[src/rtl/dpi_reg_pkg.sv]
// Shared types and constants for the host register-access responder.
// DPI_REG_BYTE_STROBE_EN adds a per-byte write strobe to the captured request.
package dpi_reg_pkg;

    // Index of the free-running cycle counter inside the register bank
    localparam int CNT_IDX = 0;

    // Width of the host-side register index
    localparam int REQ_ADDR_W = 8;

    // Data width the captured request is sized for; the bank DATA_W must match it
    localparam int REQ_DATA_W = 64;

    typedef enum logic [1:0] {
        ST_IDLE,
        ST_ACCESS,
        ST_RESP
    } state_e;

    typedef struct packed {
        logic                    write;
        logic [REQ_ADDR_W-1:0]   addr;
        logic [REQ_DATA_W-1:0]   wdata;
`ifdef DPI_REG_BYTE_STROBE_EN
        logic [REQ_DATA_W/8-1:0] wstrb;
`endif
    } dpi_req_t;

    // True when a host index names a register that actually exists
    function automatic logic addrInRange(input logic [REQ_ADDR_W-1:0] addr, input int numRegs);
        return int'(addr) < numRegs;
    endfunction

endpackage

[src/rtl/dpi_reg_bank.sv]
// Register bank behind the host responder: plain registers, read-only
// masking, the free-running cycle counter and the byte-strobe write merge.
// The strobe is always present here; full-word writes simply drive all ones.
module dpi_reg_bank
    import dpi_reg_pkg::*;
#(
    parameter int                  NUM_REGS = 8,
    parameter int                  DATA_W   = 64,
    parameter logic [NUM_REGS-1:0] RO_MASK  = 'h1,
    localparam int                 ADDR_W   = $clog2(NUM_REGS)
) (
    input  logic                       clock,
    input  logic                       reset,
    input  logic                       wrEn_i,
    input  logic [ADDR_W-1:0]          wrAddr_i,
    input  logic [DATA_W-1:0]          wrData_i,
    input  logic [DATA_W/8-1:0]        wrStrb_i,
    input  logic [ADDR_W-1:0]          rdAddr_i,
    output logic [DATA_W-1:0]          rdData_o,
    output logic [NUM_REGS*DATA_W-1:0] regsFlat_o
);

    logic [DATA_W-1:0] regs_q [NUM_REGS];
    logic [DATA_W-1:0] regs_d [NUM_REGS];

    // Next bank contents: counter always advances, one writable register may take merged bytes
    always_comb begin
        for (int i = 0; i < NUM_REGS; i++) begin
            regs_d[i] = regs_q[i];
            if (i == CNT_IDX) begin
                regs_d[i] = regs_q[i] + DATA_W'(1);
            end else if (wrEn_i && !RO_MASK[i] && int'(wrAddr_i) == i) begin
                for (int b = 0; b < DATA_W/8; b++) begin
                    if (wrStrb_i[b]) begin
                        regs_d[i][b*8 +: 8] = wrData_i[b*8 +: 8];
                    end
                end
            end
        end
    end

    // Bank state, cleared to zero (counter included) by reset
    always_ff @(posedge clock) begin
        if (reset) begin
            for (int i = 0; i < NUM_REGS; i++) begin
                regs_q[i] <= '0;
            end
        end else begin
            regs_q <= regs_d;
        end
    end

    assign rdData_o = regs_q[rdAddr_i];

    for (genvar g = 0; g < NUM_REGS; g++) begin : g_flat
        assign regsFlat_o[g*DATA_W +: DATA_W] = regs_q[g];
    end

endmodule

[src/rtl/dpi_reg_responder.sv]
// Hardware end of the host register-access path: takes one read/write
// command at a time, applies it to the bank and returns data plus an error flag.
// DPI_REG_BYTE_STROBE_EN adds the req_wstrb input for partial-word writes.
module dpi_reg_responder
    import dpi_reg_pkg::*;
#(
    parameter int                  NUM_REGS = 8,
    parameter int                  DATA_W   = REQ_DATA_W,
    parameter logic [NUM_REGS-1:0] RO_MASK  = 'h1,
    localparam int                 ADDR_W   = $clog2(NUM_REGS)
) (
    input  logic                       clock,
    input  logic                       reset,
    input  logic                       req_valid,
    output logic                       req_ready,
    input  logic                       req_write,
    input  logic [REQ_ADDR_W-1:0]      req_addr,
    input  logic [DATA_W-1:0]          req_wdata,
`ifdef DPI_REG_BYTE_STROBE_EN
    input  logic [DATA_W/8-1:0]        req_wstrb,
`endif
    output logic                       resp_valid,
    input  logic                       resp_ready,
    output logic [DATA_W-1:0]          resp_rdata,
    output logic                       resp_err,
    output logic [NUM_REGS*DATA_W-1:0] regs_flat
);

    state_e              state_q;
    dpi_req_t            req_q;
    dpi_req_t            reqIn;
    logic                reqReady_q;
    logic                respValid_q;
    logic [DATA_W-1:0]   respRdata_q;
    logic                respErr_q;

    logic                inRange;
    logic                roHit;
    logic                accessErr;
    logic                bankWrEn;
    logic [ADDR_W-1:0]   bankAddr;
    logic [DATA_W-1:0]   bankRdData;
    logic [DATA_W/8-1:0] capWstrb;

    // Pack the live request pins into the form held for the access cycle
    always_comb begin
        reqIn       = '0;
        reqIn.write = req_write;
        reqIn.addr  = req_addr;
        reqIn.wdata[DATA_W-1:0] = req_wdata;
`ifdef DPI_REG_BYTE_STROBE_EN
        reqIn.wstrb[DATA_W/8-1:0] = req_wstrb;
`endif
    end

`ifdef DPI_REG_BYTE_STROBE_EN
    assign capWstrb = req_q.wstrb[DATA_W/8-1:0];
`else
    assign capWstrb = '1;
`endif

    // The counter is never writable, even if the mask forgot to say so
    assign inRange   = addrInRange(req_q.addr, NUM_REGS);
    assign bankAddr  = req_q.addr[ADDR_W-1:0];
    assign roHit     = RO_MASK[bankAddr] || (int'(bankAddr) == CNT_IDX);
    assign accessErr = !inRange || (req_q.write && roHit);
    assign bankWrEn  = (state_q == ST_ACCESS) && req_q.write && !accessErr;

    dpi_reg_bank #(
        .NUM_REGS (NUM_REGS),
        .DATA_W   (DATA_W),
        .RO_MASK  (RO_MASK)
    ) u_bank (
        .clock      (clock),
        .reset      (reset),
        .wrEn_i     (bankWrEn),
        .wrAddr_i   (bankAddr),
        .wrData_i   (req_q.wdata[DATA_W-1:0]),
        .wrStrb_i   (capWstrb),
        .rdAddr_i   (bankAddr),
        .rdData_o   (bankRdData),
        .regsFlat_o (regs_flat)
    );

    // Command FSM: capture in IDLE, decode and load the response in ACCESS, hold it in RESP
    always_ff @(posedge clock) begin
        if (reset) begin
            state_q     <= ST_IDLE;
            req_q       <= '0;
            reqReady_q  <= 1'b1;
            respValid_q <= 1'b0;
            respRdata_q <= '0;
            respErr_q   <= 1'b0;
        end else begin
            case (state_q)
                ST_IDLE: begin
                    if (req_valid && reqReady_q) begin
                        req_q      <= reqIn;
                        reqReady_q <= 1'b0;
                        state_q    <= ST_ACCESS;
                    end
                end
                ST_ACCESS: begin
                    respValid_q <= 1'b1;
                    respErr_q   <= accessErr;
                    respRdata_q <= (accessErr || req_q.write) ? '0 : bankRdData;
                    state_q     <= ST_RESP;
                end
                ST_RESP: begin
                    if (resp_ready) begin
                        respValid_q <= 1'b0;
                        respRdata_q <= '0;
                        respErr_q   <= 1'b0;
                        reqReady_q  <= 1'b1;
                        state_q     <= ST_IDLE;
                    end
                end
                default: begin
                    state_q <= ST_IDLE;
                end
            endcase
        end
    end

    assign req_ready  = reqReady_q;
    assign resp_valid = respValid_q;
    assign resp_rdata = respRdata_q;
    assign resp_err   = respErr_q;

endmodule
[config.mk]
export PLATFORM = ihp-sg13g2
export DESIGN_NAME = dpi_reg_responder
export DESIGN_NICKNAME = d
export VERILOG_FILES = /design/src/rtl/dpi_reg_pkg.sv /design/src/rtl/dpi_reg_bank.sv /design/src/rtl/dpi_reg_responder.sv
export SDC_FILE = /design/constraint.sdc
export NUM_CORES = 2
export LEC_CHECK = 0
export ABC_CLOCK_PERIOD_IN_PS = 4800
export BUFFER_PORTS_ARGS = -buffer_cell sg13g2_buf_1
export CAP_MARGIN = 20
export CORE_MARGIN = 22
export CORE_UTILIZATION = 45
export CTS_BUF_LIST = sg13g2_buf_4 sg13g2_buf_8 sg13g2_buf_16
export DETAILED_ROUTE_END_ITERATION = 10
export PLACE_DENSITY = 0.72
export SETUP_SLACK_MARGIN = 0.3
export SLEW_MARGIN = 20
export SYNTH_ARGS = -nofsm -noshare
export SYNTH_HDL_FRONTEND = slang
export SYNTH_HIERARCHICAL = 1
export SYNTH_SLANG_ARGS = --single-unit
[constraint.sdc]
create_clock -name clock -period 4.8 [get_ports clock]
set_clock_uncertainty 0.1 [all_clocks]
set_input_delay 0.48 -clock clock [delete_from_list [all_inputs] [get_ports clock]]
set_output_delay 0.48 -clock clock [all_outputs]
set_load 0.02 [all_outputs]
[ihp-sg13g2_excerpts/config.mk]
# Some lines of ihp-sg13g2/config.mk
# The design's config.mk overrides what is set with ?=.
export DONT_USE_CELLS += \
sg13g2_lgcp_1 \
sg13g2_sighold \
sg13g2_slgcp_1 \
sg13g2_dfrbp_2
export CORE_MARGIN ?= 17.5
export PLACE_DENSITY ?= 0.65
export MIN_ROUTING_LAYER    ?= Metal2
export MAX_ROUTING_LAYER    ?= Metal5
[ihp-sg13g2_excerpts/tech.lef]
# Some lines of ihp-sg13g2/lef/sg13g2_tech.lef
LAYER Metal2
  TYPE ROUTING ;
  DIRECTION VERTICAL ;
  PITCH 0.48 ;
  WIDTH 0.20 ;
END Metal2
LAYER Metal3
  TYPE ROUTING ;
  DIRECTION HORIZONTAL ;
  PITCH 0.42 ;
  WIDTH 0.20 ;
END Metal3
LAYER Metal4
  TYPE ROUTING ;
  DIRECTION VERTICAL ;
  PITCH 0.48 ;
  WIDTH 0.20 ;
END Metal4
LAYER Metal5
  TYPE ROUTING ;
  DIRECTION HORIZONTAL ;
  PITCH 0.42 ;
  WIDTH 0.20 ;
END Metal5
# Some lines of ihp-sg13g2/lef/sg13g2_stdcell.lef
SITE CoreSite
  CLASS CORE ;
  SIZE 0.48 BY 3.78 ;
END CoreSite
[ihp-sg13g2_excerpts/setRC.tcl]
# Some lines of ihp-sg13g2/setRC.tcl
# kohm/um and pF/um, for estimates until the routed wires are extracted.
set_layer_rc -layer Metal2 -resistance 2.53519E-03 -capacitance 1.69121E-04
set_layer_rc -layer Metal3 -resistance 1.54329E-03 -capacitance 1.82832E-04
set_layer_rc -layer Metal4 -resistance 6.31424E-04 -capacitance 1.66454E-04
set_layer_rc -layer Metal5 -resistance 6.84051E-04 -capacitance 8.57431E-05
set_wire_rc -signal -resistance 2.07259E-03 -capacitance 1.73072E-04
set_wire_rc -clock -resistance 2.48603E-03 -capacitance 1.44812E-04
[ihp-sg13g2_excerpts/cells.lib]
/* Excerpt of the cell library that the flow read, with its values unchanged. It holds, for a
   selection of cell families, the type with the most instances after synthesis. It also covers part
   of the worst setup path after synthesis. Some of that path's arcs have their delay table, in
   full. Other cells, attributes and tables are omitted. */
/* ihp-sg13g2/lib/sg13g2_stdcell_typ_1p20V_25C.lib */
library (sg13g2_stdcell_typ_1p20V_25C) {
  delay_model : table_lookup;
  capacitive_load_unit (1,pf);
  leakage_power_unit : "1pW";
  time_unit : "1ns";
  voltage_unit : "1V";
  input_threshold_pct_fall : 50;
  input_threshold_pct_rise : 50;
  nom_temperature : 25;
  nom_voltage : 1.2;
  output_threshold_pct_fall : 50;
  output_threshold_pct_rise : 50;
  slew_lower_threshold_pct_fall : 20;
  slew_lower_threshold_pct_rise : 20;
  slew_upper_threshold_pct_fall : 80;
  slew_upper_threshold_pct_rise : 80;
  operating_conditions (sg13g2_stdcell_typ_1p20V_25C) {
    process : 1;
    temperature : 25;
    voltage : 1.2;
  }
  lu_table_template (TIMING_DELAY_7x7ds1) {
    variable_1 : input_net_transition;
    variable_2 : total_output_net_capacitance;
  }
  cell (sg13g2_a21oi_1) {
    area : 9.072;
    cell_leakage_power : 114.477;
    pin (Y) {
      direction : "output";
      function : "!((A1*A2)+B1)";
      max_capacitance : 0.3;
    }
    pin (A1) {
      direction : "input";
      capacitance : 0.00301392;
    }
    pin (A2) {
      direction : "input";
      capacitance : 0.00304949;
    }
    pin (B1) {
      direction : "input";
      capacitance : 0.00287829;
    }
  }
  cell (sg13g2_buf_4) {
    area : 14.5152;
    pin (X) {
      direction : "output";
      function : "A";
      max_capacitance : 1.2;
      timing () {
        related_pin : "A";
        timing_sense : positive_unate;
        timing_type : combinational;
        cell_fall (TIMING_DELAY_7x7ds1) {
          index_1 ("0.0186, 0.0966, 0.174, 0.3294, 0.6408, 1.263, 2.5074");
          index_2 ("0.001, 0.0936, 0.156, 0.2592, 0.432, 0.72, 1.2");
          values ( \
            "0.0624446, 0.126646, 0.162059, 0.219971, 0.3164, 0.47678, 0.744084", \
            "0.0998451, 0.165055, 0.200625, 0.258456, 0.354944, 0.515315, 0.782426", \
            "0.124525, 0.191821, 0.227359, 0.285247, 0.381483, 0.541902, 0.809068", \
            "0.159644, 0.231784, 0.267445, 0.325087, 0.421314, 0.581694, 0.848629", \
            "0.206049, 0.287523, 0.324136, 0.381138, 0.476863, 0.636349, 0.903047", \
            "0.260422, 0.356317, 0.393672, 0.451581, 0.546171, 0.704788, 0.970741", \
            "0.316414, 0.433542, 0.476436, 0.536923, 0.632485, 0.792146, 1.05667" \
          );
        }
      }
    }
    pin (A) {
      direction : "input";
      capacitance : 0.00370215;
    }
  }
  cell (sg13g2_dfrbpq_1) {
    area : 48.9888;
    cell_leakage_power : 510.516;
    pin (Q) {
      direction : "output";
      function : "IQ";
      max_capacitance : 0.3;
    }
    pin (CLK) {
      direction : "input";
      capacitance : 0.00276968;
    }
    pin (D) {
      direction : "input";
      capacitance : 0.00141962;
    }
    pin (RESET_B) {
      direction : "input";
      capacitance : 0.00508666;
    }
    ff (IQ,IQN) {
      clear : "RESET_B'";
      clocked_on : "CLK";
      next_state : "D";
    }
  }
  cell (sg13g2_nand2_1) {
    area : 7.2576;
    cell_leakage_power : 81.2456;
    pin (Y) {
      direction : "output";
      function : "!(A*B)";
      max_capacitance : 0.3;
    }
    pin (A) {
      direction : "input";
      capacitance : 0.00288593;
    }
    pin (B) {
      direction : "input";
      capacitance : 0.00297812;
    }
  }
  cell (sg13g2_nor4_2) {
    area : 21.7728;
    pin (Y) {
      direction : "output";
      function : "!(A+B+C+D)";
      max_capacitance : 0.6;
      timing () {
        related_pin : "C";
        timing_sense : negative_unate;
        timing_type : combinational;
        cell_rise (TIMING_DELAY_7x7ds1) {
          index_1 ("0.0186, 0.0966, 0.174, 0.3294, 0.6408, 1.263, 2.5074");
          index_2 ("0.001, 0.0468, 0.078, 0.1296, 0.216, 0.36, 0.6");
          values ( \
            "0.0914896, 0.366506, 0.550948, 0.855455, 1.36546, 2.2153, 3.6316", \
            "0.115165, 0.392629, 0.577629, 0.883228, 1.39341, 2.24354, 3.6603", \
            "0.13108, 0.416917, 0.602156, 0.908036, 1.41844, 2.26848, 3.6865", \
            "0.153907, 0.466131, 0.653109, 0.959166, 1.47017, 2.32141, 3.73868", \
            "0.184139, 0.555214, 0.753106, 1.06475, 1.57717, 2.42881, 3.84633", \
            "0.230443, 0.693614, 0.92144, 1.25852, 1.78741, 2.64101, 4.05772", \
            "0.308915, 0.898428, 1.17894, 1.57503, 2.16212, 3.05847, 4.48963" \
          );
        }
      }
    }
    pin (A) {
      direction : "input";
      capacitance : 0.00575888;
    }
    pin (B) {
      direction : "input";
      capacitance : 0.00571716;
    }
    pin (C) {
      direction : "input";
      capacitance : 0.00567206;
    }
    pin (D) {
      direction : "input";
      capacitance : 0.00553397;
    }
  }
  cell (sg13g2_or3_1) {
    area : 12.7008;
    pin (X) {
      direction : "output";
      function : "(A+B+C)";
      max_capacitance : 0.3;
      timing () {
        related_pin : "C";
        timing_sense : positive_unate;
        timing_type : combinational;
        cell_fall (TIMING_DELAY_7x7ds1) {
          index_1 ("0.0186, 0.0966, 0.174, 0.3294, 0.6408, 1.263, 2.5074");
          index_2 ("0.001, 0.0234, 0.039, 0.0648, 0.108, 0.18, 0.3");
          values ( \
            "0.11264, 0.18736, 0.225768, 0.284654, 0.381402, 0.541525, 0.807811", \
            "0.141305, 0.216676, 0.254781, 0.314059, 0.410709, 0.570823, 0.837259", \
            "0.164365, 0.241043, 0.27962, 0.339115, 0.436031, 0.596188, 0.862563", \
            "0.199386, 0.278259, 0.316905, 0.37684, 0.474305, 0.634851, 0.901166", \
            "0.247848, 0.333104, 0.372336, 0.432446, 0.529649, 0.690653, 0.957826", \
            "0.310212, 0.407046, 0.448191, 0.509213, 0.606431, 0.766258, 1.0334", \
            "0.393843, 0.510343, 0.555991, 0.619816, 0.718433, 0.879112, 1.14576" \
          );
        }
      }
    }
    pin (A) {
      direction : "input";
      capacitance : 0.00259423;
    }
    pin (B) {
      direction : "input";
      capacitance : 0.00252763;
    }
    pin (C) {
      direction : "input";
      capacitance : 0.00240308;
    }
  }
}
; ---- Cells and area after synthesis, for the excerpt's cell types
[synth_cells_by_type]
columns = lib_cell, count, area_um2
row1 = dfrbpq_1, 655, 32087.7
row2 = nand2_1, 589, 4274.7
row3 = a21oi_1, 542, 4917.0
row4 = or3_1, 19, 241.3
row5 = buf_4, 16, 232.2
row6 = nor4_2, 3, 65.3
row7 = other types (30), 1616, 18940.5
row8 = total, 3440, 60758.8

; ---- Worst setup path after synthesis, arc by arc
; Ideal clock, no wire load.
[synth_path_start]
path_type = reg2reg
launch_clk_at_ns = 0.0000
[synth_path_arcs]
columns = lib_cell, arc, edges, in_slew_ns, load_pF, cell_delay_ns, t_out_ns
row1 = dfrbpq_1, CLK to Q, rise to rise, 0.0000, 0.0287, 0.2272, 0.2272
row2 = buf_8, A to X, rise to rise, 0.1244, 0.0149, 0.1081, 0.3353
row3 = nand4_1, C to Y, rise to fall, 0.0261, 0.0084, 0.1408, 0.4760
row4 = buf_8, A to X, fall to fall, 0.1322, 0.0256, 0.1206, 0.5966
row5 = nor4_2, C to Y, fall to rise, 0.0294, 0.0149, 0.1785, 0.7751
row6 = buf_8, A to X, rise to rise, 0.1904, 0.0332, 0.1353, 0.9103
row7 = nand3_1, B to Y, rise to fall, 0.0376, 0.0036, 0.0753, 0.9856
row8 = buf_4, A to X, fall to fall, 0.0560, 0.0290, 0.1000, 1.0855
row9 = buf_16, A to X, fall to fall, 0.0378, 0.0322, 0.0778, 1.1634
row10 = or3_1, C to X, fall to fall, 0.0227, 0.0060, 0.1308, 1.2942
row11 = a21oi_2, A2 to Y, fall to rise, 0.0433, 0.0014, 0.0609, 1.3551
[synth_path_end]
arrival_time_ns = 1.3551
required_ns = 4.5753
slack_ns = 3.2202

==> results.yml <==
grt:
  grt_pass1_vias: 29038
  grt_util_all_layers_pct: 13.0
  grt_pass1_wl_mm: 249
  grt_overflow: 0
  grt_max_degree: 57
  antenna_found_initial: 1
detailed_routing:
  routed_wl_mm: 175
  drtPass1Iterations: 5
  viasPerCell: 6.39
  drc_errors: 0
  wire_per_inst_um: 37.1
  postRouteAntennaNets: 0
  dr_total_vias: 30167
  drt-initial-drc-count: 2496
synth:
  synth.most_common_cell: "dfrbpq_1"
  syn_inst: 3440
  ys.warnings.count: 4
  synth-seq-cells: 655
  dominantRegCellSynth: "dfrbpq_1"
  yosys.area.top_type_share_pct: 52.8
  synth_cell_types: 36
  yosysSeqAreaShare_pct: 52.8
  syn-cell-area_sq_um: 60800
  syn_avg_cell_area_sq_um: 17.7
  synth_top_cell_by_area: "dfrbpq_1"
  synth.area.top_cells: "dfrbpq_1 (53%), a21oi_1 (8.1%), mux4_1 (8.0%)"
  synthTopCellsByCount: "dfrbpq_1 (655), nand2_1 (589), a21oi_1 (542)"
layout:
  area_growth_pct: 21.1
  diodes: 0
  drive_gt1_share_pct: 2.69
  fillers: 7319
  layout.nets: 4782
die:
  n_tap_cell: 0
  top_level_ports: 656
  die-area_sq_um: 169000
  die_h_um: 411
  initial_core_util_pct: 45.1
  rows: 97
  fp.coreArea_sq_um: 135000
  die_w_um: 411
clock_network:
  clk_path_buf_depth: 3
  htree_levels: 4
  cts-buffers-inserted: 99
  cts_tree: "built"
  cts_root_buf: "buf_16"
  cts_resized: 0
  clkSinkCount: 655
  insertion_delay_ns: 0.35
  clkTransAtPathRegs_ns: 0.03
  postCtsSetupBuffers: 0
  ctsHoldBuffers: 0
timing:
  fin_crit_sh_pct: 61.9
  drv_fanout: 1
  grt_setup_unrepaired: "false"
  hold_ws_ns: 0.187
  layout_setup_ws_ns: 1.83
  finalSetupViolCount: 0
  fmax_mhz: 337
  worst_slew_pin_slew_ns: 1.31
  drv_slew: 0
  fin_crit_ns: 2.97
  relSlewSlack_pct: 48.0
  finalHoldViolCount: 0
  setup_tns_ns: 0
worst_hold_path:
  hold_path_class: "register to register"
placed_design:
  numPortBuffers: 655
  gp_congestion: 0.607
  place_ws_ns: 1.83
  dp.final_hpwl_mm: 139
critical_path:
  end_kind: "register"
  path_max_fanout: 8
  cp.arrival_ns: 3.10
  cp-start-kind: "register"
  critPathKind: "register to register"
  required_ns: 4.93
power_and_ir_drop:
  power_density_nw_per_um2: 180
  p_leak_nw: 4160
  ir_drop_mv: 4.35
job:
  drv_cap: 0
outcome:
  failed_checks: "max-fanout violations"
  outcome: "finished, violations left"
## layout by cell type (no fill, tap or decap)
master    synthesis  layout
inv_1            75      76
xor2_1           35      35
buf_16            3     113
nand2_1         589     589
nand3_1         486     486
nand4_1          95      95
inv_2             1       1
buf_4            16       1
or4_1             1       1
nor4_2            3       3
buf_1           352     965
and3_1            6       6
tiehi             2     663
nor4_1            2       2
a221oi_1          1       1
mux2_1           64      64
and4_2            1       1
xnor2_1           8       8
a21oi_2           2       2
nand3b_1          1       1
dfrbpq_1        655     655
buf_2            67       3
mux4_1          128     128
nor2b_1           1       1
nor3_1            7       7
or3_1            19      19
nor3_2            1       1
nor2_1           59      59
and2_1           16      16
nand2b_1          7       7
and4_1            4       4
a21oi_1         542     542
o21ai_1         161     161
nor2b_2           2       2
## cell type report
class,count,area [sq um],area share (%)
clock buffer,113,5130,6.97
clock inverter,1,5.44,0.00740
multi-input combinational,2241,24100,32.7
inverter,76,415,0.565
sequential,655,32100,43.6
tie,663,4810,6.54
timing repair buffer,969,7050,9.58
## registers in the layout, summed over array words and instances (netlist names), named ones only
register,count
state_q,2
bankAddr,3
resp_valid,1
resp_err,1
req_q,70
resp_rdata,64
u_bank/regsFlat_o,512
req_ready,1
## final timing paths
path / start / end / slack (ns) / cells past startpoint
hold reg to reg: resp_rdata[24] / resp_rdata[24] / 0.19 / 2
setup reg to reg: bankAddr[0] / resp_rdata[35] / 1.83 / 9
hold / removal: resp_rdata[24] / resp_rdata[24] / 0.19 / 2
setup / recovery: bankAddr[0] / resp_rdata[35] / 1.83 / 9
## through the flow
step / utilization (%) / area [sq um] / power [mW] / std cells
floorplan: - / 65600 / 8.01 / 4101
global placement: 50.8 / 68400 / 8.13 / 4604
detailed placement: 50.8 / 68400 / 8.13 / 4604
CTS: 54.6 / 73600 / 13.2 / 4718
global route: 54.6 / 73600 / 13.5 / 4718
finish: 54.6 / 73600 / 13.2 / 4718
## critical path: stages, from the launching register on
cell and delay [ns]:
dfrbpq_1 0.28, buf_1 0.35, buf_1 0.35, buf_1 0.39
buf_1 0.41, buf_1 0.39, mux4_1 0.32, mux2_1 0.14
inv_1 0.05, o21ai_1 0.06
## report_power, final
| part | switching [mW] | internal [mW] |
|---|---|---|
| clock network | 1.73 | 3.41 |
| logic | 0.342 | 0.231 |
| registers | 0.0701 | 7.45 |
| total | 2.14 | 11.1 |
## kinds of logic (layout without fill, tap and decap cells)
family                 after synthesis  in the layout  share of synthesized area (%)
other                                2            663                         0.0239
XOR/XNOR                            43             43                           1.03
buffers and inverters              542           1159                           7.57
multiplexers                       192            192                           9.94
AND/OR/NAND/NOR                   1300           1300                           18.1
AO/OA/AOI/OAI                      706            706                           10.6
flip-flops                         655            655                           52.8
## metal layers
metal | wire length [um] | up-vias | GRT usage [%]
Metal2 | 86100 | 14379 | 31.8
Metal5 | 534 | - | 0.0736
Metal1 | - | 14487 | -
Metal3 | 78300 | 1262 | 20.7
Metal4 | 10100 | 39 | 0.613
Power figures use the tool's default switching activity.
